### src/rtl/signal_select_mux.sv
// Registered channel selector for the DAC path: picks one of NUM_CH sample streams on the
// sample strobe, mutes to midscale for MUTE_SAMPLES strobes after every switch, optional auto-scan.
//
// state | meaning
// RUN   | routing ch_data[active_ch] to out_data on every strobe
// MUTE  | holding out_data at midscale after a channel switch
module signal_select_mux #(
    parameter int NUM_CH       = 8,
    parameter int WIDTH        = 12,
    parameter int MUTE_SAMPLES = 4,
    parameter int SCAN_SAMPLES = 1024,
    localparam int SEL_W       = $clog2(NUM_CH)
) (
    input  logic                    clk,
    input  logic                    reset,
    input  logic                    sample_en,
    input  logic [NUM_CH*WIDTH-1:0] ch_data,
    input  logic [SEL_W-1:0]        sel,
    input  logic                    auto_scan,
    output logic [WIDTH-1:0]        out_data,
    output logic                    out_valid,
    output logic [SEL_W-1:0]        active_ch,
    output logic                    muted
);

    localparam int MC_W = (MUTE_SAMPLES > 1) ? $clog2(MUTE_SAMPLES) : 1;
    localparam int SC_W = (SCAN_SAMPLES > 1) ? $clog2(SCAN_SAMPLES) : 1;
    localparam logic [MC_W-1:0]  MUTE_LOAD = (MUTE_SAMPLES > 0) ? MC_W'(MUTE_SAMPLES - 1) : '0;
    localparam logic [SC_W-1:0]  SCAN_LAST = SC_W'(SCAN_SAMPLES - 1);
    localparam logic [SEL_W:0]   NCH       = (SEL_W + 1)'(NUM_CH);
    localparam logic [SEL_W-1:0] LAST_CH   = SEL_W'(NUM_CH - 1);
    localparam logic [WIDTH-1:0] MID       = {1'b1, {(WIDTH - 1){1'b0}}};

    typedef enum logic {RUN, MUTE} state_t;

    state_t           state;
    logic [SEL_W-1:0] sel_m, sel_s;
    logic             scan_m, scan_s, scan_q;
    logic [SEL_W-1:0] scan_ch;
    logic [SC_W-1:0]  scan_cnt;
    logic [MC_W-1:0]  mute_cnt;
    logic [SEL_W-1:0] req;
    logic             scan_rise;
    logic [WIDTH-1:0] ch_arr [2**SEL_W];

    for (genvar k = 0; k < 2**SEL_W; k++) begin : g_ch
        if (k < NUM_CH) begin : g_used
            assign ch_arr[k] = ch_data[k*WIDTH +: WIDTH];
        end else begin : g_unused
            assign ch_arr[k] = '0;
        end
    end

    // On the strobe that enters scan mode, scan_ch is stale; use active_ch so nothing jumps.
    always_comb begin
        scan_rise = scan_s && !scan_q;
        if (scan_s)
            req = scan_rise ? active_ch : scan_ch;
        else if ({1'b0, sel_s} < NCH)
            req = sel_s;
        else
            req = active_ch;
    end

    assign muted = (state == MUTE);

    always_ff @(posedge clk or posedge reset) begin
        if (reset) begin
            sel_m     <= '0;
            sel_s     <= '0;
            scan_m    <= 1'b0;
            scan_s    <= 1'b0;
            scan_q    <= 1'b0;
            scan_ch   <= '0;
            scan_cnt  <= '0;
            mute_cnt  <= '0;
            state     <= RUN;
            active_ch <= '0;
            out_data  <= MID;
            out_valid <= 1'b0;
        end else begin
            sel_m     <= sel;
            sel_s     <= sel_m;
            scan_m    <= auto_scan;
            scan_s    <= scan_m;
            out_valid <= sample_en;
            if (sample_en) begin
                scan_q <= scan_s;
                if (scan_rise) begin
                    scan_ch  <= active_ch;
                    scan_cnt <= '0;
                end else if (scan_s) begin
                    if (scan_cnt == SCAN_LAST) begin
                        scan_cnt <= '0;
                        scan_ch  <= (scan_ch == LAST_CH) ? '0 : scan_ch + 1'b1;
                    end else begin
                        scan_cnt <= scan_cnt + 1'b1;
                    end
                end else begin
                    scan_cnt <= '0;
                end

                case (state)
                    RUN: begin
                        if (req != active_ch) begin
                            active_ch <= req;
                            if (MUTE_SAMPLES == 0) begin
                                out_data <= ch_arr[req];
                            end else begin
                                out_data <= MID;
                                mute_cnt <= MUTE_LOAD;
                                state    <= MUTE;
                            end
                        end else begin
                            out_data <= ch_arr[active_ch];
                        end
                    end
                    MUTE: begin
                        // The expiry strobe already carries live data, giving exactly
                        // MUTE_SAMPLES midscale samples after the last switch.
                        if (req != active_ch) begin
                            active_ch <= req;
                            mute_cnt  <= MUTE_LOAD;
                            out_data  <= MID;
                        end else if (mute_cnt == '0) begin
                            state    <= RUN;
                            out_data <= ch_arr[active_ch];
                        end else begin
                            mute_cnt <= mute_cnt - 1'b1;
                            out_data <= MID;
                        end
                    end
                    default: state <= RUN;
                endcase
            end
        end
    end

endmodule

### config.mk
export PLATFORM = asap7
export DESIGN_NAME = signal_select_mux
export DESIGN_NICKNAME = d
export VERILOG_FILES = /design/src/rtl/signal_select_mux.sv
export SDC_FILE = /design/constraint.sdc
export NUM_CORES = 1
export LEC_CHECK = 0
export BUFFER_PORTS_ARGS = -buffer_cell BUFx4_ASAP7_75t_R
export CAP_MARGIN = 15
export CORE_MARGIN = 1
export CORE_UTILIZATION = 45
export CORNER = TC
export DETAILED_ROUTE_END_ITERATION = 10
export PLACE_DENSITY = 0.7
export SLEW_MARGIN = 20
export SYNTH_ARGS = -nofsm -noshare
export SYNTH_HDL_FRONTEND = slang
export SYNTH_SLANG_ARGS = --single-unit
### constraint.sdc
# times in ps, capacitances in fF
create_clock -name clk -period 360 [get_ports clk]
set_input_delay 54 -clock clk [delete_from_list [all_inputs] [get_ports clk]]
set_output_delay 54 -clock clk [all_outputs]
set_load 1 [all_outputs]
Word level (Yosys, flattened, before mapping)
Cells that the tools add are included.
- bits in registers: 41
- input port bits: 103
- add/subtract/negate cells: 3
- magnitude comparators: 1
- equal/unequal tests: 5
- multiplexer cells: 25
- bitwise logic cells: 2
- reduce and logical (&&, ||, !) cells: 8
- operators with widths (operator ; count):
    $mux 12 ; 5
    $bmux 12 s3 ; 1
    $mux 10 ; 3
    $pmux 12 s2 ; 1
    $mux 3 ; 7
    $add 10x1->10 const B ; 1
    $eq 10x10->1 const B ; 1
    $mux 2 ; 3
    $reduce_and 3->1 ; 2
    $ge 4x4->1 const B ; 1
    $not 3->4 ; 1
    $pmux 2 s2 ; 1
    $reduce_bool 2->1 ; 2
    $add 3x1->3 const B ; 1
    $eq 3x3->1 const B ; 1
    $mux 1 ; 3
    $ne 3x3->1 ; 1
    $ne 3x3->1 const B ; 1
    $logic_not 2->1 ; 1
    $ne 2x2->1 const B ; 1
    $pmux 1 s2 ; 1
    $reduce_and 2->1 ; 1
    $sub 2x1->2 const B ; 1
    $logic_and 1x1->1 ; 1
    2 further kinds ; 2

Depth between registers and ports, before layout
Gate-level depths: netlist of run 1.
- depth after elaboration: 7
- depth in mapped cells: 7

Least setup slack after synthesis of run 1
OpenSTA, ideal clock, no wires.
- path type: reg-to-reg
- start: register scan_q
- end: register out_data[0]
- setup time: 28.3 ps
- data arrival time: 264.9 ps
- slack: 66.8 ps
- cell stages (with the launch flop): 8
- path buffers: 2
- period minus slack after synthesis: 293.2 ps
- cells stage by stage: DFFASRHQNx1 NOR2x2 BUFx6f AO22x1 AO221x2 OR3x2 BUFx12f OAI22x1
- longest elaborated chain between the ends: 7
- ends and longest elaborated chain (what ; line ; source):
    from (decl) ; 38 ; logic scan_m, scan_s, scan_q;
    from (signal assigned) ; 88 ; scan_q <= scan_s;
    $logic_not 1->1 (*) ; 56 ; scan_rise = scan_s && !scan_q;
    $logic_and 1x1->1 (*) ; 56 ;
    $mux 3 (*) ; 58 ; req = scan_rise ? active_ch : scan_ch;
    $mux 3 (*) ; 57 ; if (scan_s)
    $ne 3x3->1 (*) ; 105, 121 ;
    $mux 12 (on tied branches) ; 121, 105 ;
    $pmux 12 s2 (*) ; 103 ; case (state)
    to (signal assigned) ; 108 ; out_data <= ch_arr[req];
    to (signal assigned) ; 115 ; out_data <= ch_arr[active_ch];
    to (signal assigned) ; 127 ; out_data <= ch_arr[active_ch];
    to (decl) ; 20 ; output logic [WIDTH-1:0] out_data,
Mark *: on every way between the ends. The rest lies on a longest branch, timed or not.
A chain may end at the register's enable or synchronous reset.

Final worst setup path of run 1
- start: register active_ch[2]
- end: output port active_ch[2]
- RTL lines (what ; line ; source):
    from (decl) ; 22 ; output logic [SEL_W-1:0] active_ch,
    from (signal assigned) ; 106 ; active_ch <= req;
    from (signal assigned) ; 122 ; active_ch <= req;
No word-level cell between the ends.

==> results of run 1 <==
## cell usage after synthesis (7+ instances only)
cell         number
OR3x1            20
BUFx2            22
OA21x2           19
DFFASRHQNx1      41
AO21x1           19
OAI22x1          12
AND3x1            7
NAND2x1          46
INVx1            67
OAI21x1          16
OA211x2          38
OR2x2            13
## cell type report
| cell class | instances | area (um^2) | area share |
|---|---|---|---|
| multi-input cells | 221 | 23.2 | 0.386 |
| flip-flops and latches | 41 | 15.5 | 0.259 |
| repair buffers | 135 | 13.5 | 0.226 |
| inverters | 68 | 3.02 | 0.0503 |
| well taps | 72 | 2.10 | 0.0350 |
| tie cells | 41 | 1.79 | 0.0299 |
| clock buffers | 7 | 0.744 | 0.0124 |
| clock inverters | 1 | 0.102 | 0.00170 |
## path summary, 6_finish.rpt
path,startpoint,endpoint,slack (ps),depth (start not counted)
worst max-delay path,active_ch[2],active_ch[2],48,3
worst min register to register,scan_m,scan_s,45,1
max in group asynchronous,reset,sel_m[1],246,3
worst max register to register,scan_q,out_data[9],56,5
worst min-delay path,sel[2],sel_m[2],18,2
min in group asynchronous,reset,out_valid,24,2
## through the flow
stage                     utilization  area, um^2
after floorplan                     -        46.0
after global placement          0.613        58.9
after detailed placement        0.613        58.9
after CTS                       0.622        59.7
after global routing            0.625        60.0
final                           0.625        60.0
## routing by layer
metal,track usage,routed length (um),vias up
M7,0,0,-
M6,0,0,0
M5,0.0506,94,0
M4,0.0309,110,83
M3,0.176,483,243
M2,0.209,386,1944
M1,-,-,1472
## sequential cells by signal, indices dropped and copies added, names as in the netlist
signal and cells:
muted 1, scan_s 1, scan_m 1, scan_cnt 10, sel_m 3, mute_cnt 2, scan_q 1, sel_s 3
active_ch 3, scan_ch 3, out_valid 1, out_data 12
## timing repair
action	4_1_cts	5_1_grt
hold buffers	0	4
gates resized for setup	0	1
endpoints found under the setup margin	0	1
hold endpoints to repair	0	4
## cell families after synthesis
group | Yosys count | share of synthesized area
XOR/XNOR | 4 | 0.0145
buffers and inverters | 96 | 0.123
flip-flops | 41 | 0.351
AO/OA/AOI/OAI | 121 | 0.317
other | 1 | 0.000989
AND/OR/NAND/NOR | 96 | 0.193
## cells in the final DEF, fill, tap and decap left out, types with 2 or more instances in the layout
cell type and n:
OA211x2 38, AO21x1 19, BUFx4 119, OR4x1 2
OA21x2 19, DFFASRHQNx1 41, AO221x1 4, AO22x1 2
OR3x1 20, TIEHIx1 41, BUFx3 11, AND2x2 3
OAI21x1 16, AOI211x1 2, XOR2x2 4, BUFx2 9
OR2x2 13, OAI22x1 12, NAND2x1 46, INVx1 66
AND3x1 7, AOI21x1 5
## where the power goes
part	internal (uW)	switching, uW
Sequential	118	19.6
Clock	36.8	45.0
Combinational	182	154
Total	337	219
## critical path, delay by kind of cell (launching register included)
| family | cells | cell delay (ps) |
|---|---|---|
| buf+inv | 3 | 119 |
| flops | 1 | 81 |
==> flow_summary.yaml, run 1 <==
floorplan:
  core_um2: 96.1
  rows: 36
  num_io_pins: 120
  die_width_um: 11.9
  die_h_um: 11.9
  start_util: 0.460
  die_area_um2: 142
clock_tree:
  clock_path_buffers: 2
  clkTransAtPathRegs_ps: 37
  cts_root_buf: "BUFx2"
  cts_buffers: 5
  htree_num_levels: 2
  cts_tree: "done"
  clk_latency_ps: 55
  cts_post_setup_buffers_inserted: 0
  cts_sinks: 41
timing:
  layout_setup_ws_ps: 47.8
  worst_clock_skew_ps: 6.38
  grt_setup_unrepaired: "false"
  setup_violations: 0
  tightest_slew_ps: 128
  fin_crit_sh: 0.867
  tns_ps: 0
  fin_crit_ps: 312
  hold_viol: 0
  slew_viol_final: 0
  max-slew-margin-rel: 0.599
  max_freq_ghz: 3.20
  hold_ws_ps: 18.0
yosys:
  synth_ff_type: "DFFASRHQNx1"
  yosys.area.top_type: "DFFASRHQNx1"
  synth.area.top_cells: "DFFASRHQNx1 35%, OA211x2 10%, NAND2x1 9.1%, INVx1 6.6%, OA21x2 4.4%"
  ys_warn_count: 1
  synth_top_area_frac: 0.351
  async_reset_ff_frac: 1.00
  syn-cell-area_um2: 44.2
  seq_area_frac_synth: 0.351
  yosysUniqueCellTypes: 34
  netlist_instances: 359
  avgSynthCellArea_um2: 0.123
  synth_seq_cells: 41
worst_setup_path:
  critPathRequiredTime_ps: 306
  crit_fanout: 14
  path_cells: "BUFx3 > INVx2 > BUFx4"
  cp-end-kind: "output port"
  slowest_delay_ps: 81
  cp-start-kind: "register"
  crit_type: "reg -> out"
  crit_slowest_cell: "DFFASRHQNx1"
  critical_path_arrival_ps: 258
finish:
  drive_above_1_share: 0.440
  layout.cells.non_filler: 586
  area_delta_synth_final_pct: 35.7
  fill_cells: 586
  finalNetCount: 616
  diodes: 0
global_routing:
  grt_pass1_vias: 3622
  grt_pass1_wl_mm: 1.69
  grt_max_degree: 70
  gr-total-overflow: 0
  grt_use_total: 0.0944
place:
  place_ws_ps: 60.4
  dpl.hpwl_um: 866
  gp_congestion: 0.536
  placedCellCount: 574
  port_buffers: 119
pwr:
  peakVddDrop_mv: 3.48
  total_power_uw: 555
  p_per_area_nw_per_um2: 9250
  p_leak_uw: 0.0465
run:
  drv_cap: 0
drt:
  drtPass1Iterations: 4
  routedWlPerCell_um: 1.83
  num_vias: 3742
  vias_per_cell: 6.39
  drc: 0
  initialDrtViolationCount: 59
  drt-total-wl_mm: 1.08
  antenna_left: 0
run_status:
  outcome: "finished, final reports clean"
worst_hold_path:
  hold_path_class: "in -> reg"
Note: power is estimated with default switching activity, not from simulation.
==> run 2: changes to the inputs <==
- RECOVER_POWER: unset -> 25
- TNS_END_PERCENT: unset -> 50
==> run 2 against run 1 <==
  * Global-route usage stayed put
  * Non-clock buffer count unchanged
  * Fmax about the same
  * Largest power group unchanged
  * Hold slack hardly changed
  * Clock skew about the same
==> flow_summary.yaml, run 2 (synthesis gave the netlist of run 1 again) <==
worst_setup_path:
  worstRegToRegCells: 5
  crit_path_start: "active_ch[2]"
  r2r-start: "scan_q"
  slowest_delay_ps: 81
  crit_buf_inv: 3
  endpoint: "active_ch[2]"
  crit_type: "reg -> out"
  critical_path_arrival_ps: 258
  path_cells: "BUFx3 > INVx2 > BUFx4"
  cp-end-kind: "output port"
  crit_fanout: 14
  regToRegSetupSlack_ps: 56
  crit_cells: 3
  crit_family: "buffers and inverters"
  cp-start-kind: "register"
  critPathRequiredTime_ps: 306
  rr_endpoint: "out_data[9]"
  crit_slowest_cell: "DFFASRHQNx1"
finish:
  finalNetCount: 616
  largest_register: "out_data"
  final_common_cell: "BUFx4"
  reg_top3: "out_data x12, scan_cnt x10"
  drive_above_1_share: 0.440
  final_cell_mix: "119 x BUFx4, 66 x INVx1, 46 x NAND2x1"
  largest_reg_flops: 12
  area_delta_synth_final_pct: 35.7
  fill_cells: 588
  diodes: 0
  final_core_util: 0.625
drt:
  initialDrtViolationCount: 58
  num_vias: 3737
  drt-total-wl_mm: 1.07
  routedWlPerCell_um: 1.83
  antenna_left: 0
  vias_per_cell: 6.38
  drtPass1Iterations: 3
  drc: 0
clock_tree:
  htree_num_levels: 2
  clkTransAtPathRegs_ps: 37
  cts_buffers: 5
  cts_tree: "done"
  cts_root_buf: "BUFx2"
  cts_post_setup_buffers_inserted: 0
  cts_sinks: 41
  clock_path_buffers: 2
  clk_latency_ps: 55
floorplan:
  core_um2: 96.1
  die_area_um2: 142
  die_width_um: 11.9
  rows: 36
  start_util: 0.460
  die_h_um: 11.9
  num_io_pins: 120
timing:
  hold_viol: 0
  slew_viol_final: 0
  tightest_slew_ps: 129
  grt_setup_unrepaired: "false"
  max-slew-margin-rel: 0.598
  fin_crit_sh: 0.868
  max_freq_ghz: 3.20
  setup_violations: 0
  worst_clock_skew_ps: 6.40
  fin_crit_ps: 312
  tns_ps: 0
place:
  port_buffers: 119
  gp_congestion: 0.536
  dpl.hpwl_um: 866
global_routing:
  grt_max_degree: 70
  grt_use_total: 0.0944
  gr-total-overflow: 0
  grt_pass1_vias: 3622
  grt_pass1_wl_mm: 1.69
run_status:
  outcome: "finished, final reports clean"
pwr:
  peakVddDrop_mv: 3.48
  p_leak_uw: 0.0464
  p_per_area_nw_per_um2: 9260
  total_power_uw: 556
worst_hold_path:
  hold_path_class: "in -> reg"
run:
  drv_cap: 0
-- run 2: cell types whose count changed in the layout (fill, tap and decap cells not counted) --
cell / delta
BUFx3: -2
BUFx2: +2
-- run 2: final cells by class --
cell class / count / area [um^2] / area share
Multi-Input combinational cell: 221 / 23.2 / 0.386
Tie cell: 41 / 1.79 / 0.0299
Clock inverter: 1 / 0.102 / 0.00170
Timing Repair Buffer: 135 / 13.5 / 0.225
Tap cell: 72 / 2.10 / 0.0350
Clock buffer: 7 / 0.744 / 0.0124
Inverter: 68 / 3.02 / 0.0503
Sequential cell: 41 / 15.5 / 0.259
-- run 2: power breakdown --
| part | internal, uW | switching [uW] | leakage [uW] |
|---|---|---|---|
| clock | 36.8 | 45.0 | 0.00101 |
| combinational | 182 | 154 | 0.0388 |
| sequential | 118 | 19.6 | 0.00666 |
| total | 337 | 219 | 0.0464 |
-- run 2: worst reg2reg max path, stage by stage, from the launching register on --
cell and delay [ps]:
DFFASRHQNx1 82, NOR2x2 33, AO221x1 37, AO221x2 45, OR3x2 64, OAI22x1 25
-- run 2: what timing repair did --
action                                  in CTS  in global routing
endpoints found under the hold margin        0                  4
endpoints found under the setup margin       0                  1
hold buffers                                 0                  4
resized for setup                            0                  1
-- run 2: metrics by stage --
step,instance area (um^2),worst slack [ps],hold slack (ps),cells
6_report,60.0,47.6,18.0,586
3_5_place_dp,58.9,60.4,47.5,574
2_1_floorplan,46.0,66.8,43.6,399
4_1_cts,59.7,11.5,0.0860,582
5_1_grt,60.0,37.1,14.1,586
3_3_place_gp,58.9,63.8,46.7,574
-- run 2: per-layer routing --
metal	up-vias	share of wire	GRT usage	routed length, um
M1	1472	-	-	-
M2	1954	0.36	0.209	390
M3	228	0.45	0.176	484
M4	83	0.098	0.0309	105
M5	0	0.088	0.0506	94
M6	0	0	0	0
M7	-	0	0	0
-- run 2: worst min-delay path by stage --
stage,start,endpoint,depth (start not counted)
floorplan,sample_en,out_valid,0
global placement,scan_m,scan_s,1
detailed placement,sel_m[2],sel_s[2],1
CTS,auto_scan,scan_m,1
global route,sel[2],sel_m[2],2
finish,sel[2],sel_m[2],2
==> run 3: changes to the inputs <==
- PLACE_DENSITY: 0.7 -> 0.71
==> run 3 against run 2 <==
  * Die area is the same
  * Design area shrank 0.32%
  * Clock skew shrank 0.77 ps
  * Sequential share of layout area grew 0.082 points
  * Critical path depth is the same
  * Via count grew 2.1%
==> flow_summary.yaml, run 3 (synthesis gave the netlist of run 1 again) <==
timing:
  fin_crit_ps: 341
  max-slew-margin-rel: 0.523
  fin_crit_sh: 0.948
  tightest_slew_ps: 153
  slew_viol_final: 0
  grt_setup_unrepaired: "false"
  setup_violations: 0
  hold_viol: 0
  tns_ps: 0
  max_freq_ghz: 2.93
  worst_clock_skew_ps: 5.63
pwr:
  switching_share: 0.399
  p_per_area_nw_per_um2: 9120
  clockPowerShare: 0.130
  sequentialPowerShare: 0.251
  p_sw_uw: 218
  peakVddDrop_mv: 3.13
  intPower_uw: 328
  p_leak_uw: 0.0461
  power_frac_comb: 0.619
drt:
  drtPass1Iterations: 4
  num_vias: 3814
  routedWlPerCell_um: 1.86
  drc: 0
  initialDrtViolationCount: 118
  antenna_left: 0
  vias_per_cell: 6.52
  drt-total-wl_mm: 1.09
worst_setup_path:
  cp-end-kind: "output port"
  regToRegSetupSlack_ps: 54
  crit_fanout: 15
  r2r-start: "scan_q"
  worstRegToRegCells: 5
  rr_endpoint: "out_data[8]"
  crit_type: "reg -> out"
  critPathRequiredTime_ps: 306
  cp-start-kind: "register"
  critical_path_arrival_ps: 287
clock_tree:
  clk_latency_ps: 54
  clock_path_buffers: 2
  cts_sinks: 41
  cts_buffers: 5
  clkTransAtPathRegs_ps: 37
  cts_tree: "done"
  htree_num_levels: 2
  cts_post_setup_buffers_inserted: 0
  ctsResizeCount: 0
  cts_root_buf: "BUFx2"
floorplan:
  rows: 36
  num_io_pins: 120
  start_util: 0.460
  core_um2: 96.1
  die_width_um: 11.9
  die_area_um2: 142
  die_h_um: 11.9
finish:
  fin_area_um2: 59.8
  final_core_util: 0.623
  final_common_cell: "BUFx4"
  fill_cells: 581
  reg_top3: "out_data x12, scan_cnt x10"
  diodes: 0
  area_delta_synth_final_pct: 35.2
  largest_reg_flops: 12
  largest_register: "out_data"
  final_cell_mix: "119 x BUFx4, 67 x INVx1, 46 x NAND2x1"
  finalNetCount: 615
  drive_above_1_share: 0.437
run_status:
  outcome: "finished, final reports clean"
global_routing:
  grt_pass1_wl_mm: 1.72
  gr-total-overflow: 0
  grt_pass1_vias: 3655
  grt_use_total: 0.0966
  grt_max_degree: 68
worst_hold_path:
  hold_start: "sel[2]"
  hold_path_class: "in -> reg"
  hold_end: "sel_m[2]"
  hold_depth: 2
place:
  placed_cell_area_um2: 58.8
  dpl.hpwl_um: 871
  port_buffers: 119
  gp_congestion: 0.531
run:
  drv_cap: 0
-- run 3: cell count changes in the layout (fill, tap and decap cells not counted) --
| cell | previous run | this run |
|---|---|---|
| BUFx3 | 9 | 8 |
| INVx3 | 1 | 2 |
| BUFx10 | 1 | 0 |
| INVx2 | 1 | 0 |
| INVx5 | 1 | 0 |
| BUFx6f | 1 | 2 |
| INVx1 | 66 | 67 |
-- run 3: metal layers --
layer	vias to the layer above	track usage	wire, um
M2	2017	0.219	400
M7	-	0	0
M5	0	0.0467	82
M4	88	0.0263	90
M1	1470	-	-
M3	239	0.184	514
M6	0	0	0
-- run 3: per-stage QoR --
stage | total power [uW] | cells | setup WS [ps] | hold slack (ps)
6_report | 545 | 585 | 18.8 | 17.3
5_1_grt | 566 | 585 | 5.38 | 12.3
4_1_cts | 545 | 583 | 17.2 | 1.60
3_5_place_dp | 477 | 573 | 61.1 | 47.4
3_3_place_gp | 474 | 573 | 64.4 | 46.8
2_1_floorplan | 413 | 399 | 66.8 | 43.6
-- run 3: repair_timing --
action                                  4_1_cts  5_1_grt
hold buffers                                  2        2
endpoints found under the setup margin        0        0
endpoints found under the hold margin         2        2
-- run 3: final cells by class --
class / count / area [um^2] / area share
clock buffer: 7 / 0.612 / 0.0102
clock inverter: 1 / 0.0729 / 0.00122
inverter: 68 / 3.00 / 0.0502
multi-input combinational: 221 / 23.2 / 0.388
sequential: 41 / 15.5 / 0.260
tap: 72 / 2.10 / 0.0351
tie: 41 / 1.79 / 0.0300
timing repair buffer: 134 / 13.5 / 0.226
-- run 3: worst max-delay path by stage --
stage	end	slack, ps	cells after the start	from
6_report	active_ch[2]	19	3	active_ch[2]
3_5_place_dp	out_data[6]	61	5	scan_q
2_1_floorplan	out_data[0]	67	7	scan_q
4_1_cts	active_ch[2]	17	3	active_ch[2]
5_1_grt	active_ch[2]	5	3	active_ch[2]
3_3_place_gp	out_data[4]	64	5	scan_q
-- run 3: power groups by stage --
stage               clock [uW]  combinational, uW  sequential, uW
floorplan                    0                278             135
global route              75.3                353             138
CTS                       71.2                337             137
finish                    70.7                338             137
detailed placement           0                336             141
global placement             0                334             140
-- run 3: critical path, stage by stage (launching register included) --
cell,delay [ps]
DFFASRHQNx1,78
BUFx3,39
INVx1,63
BUFx4,50
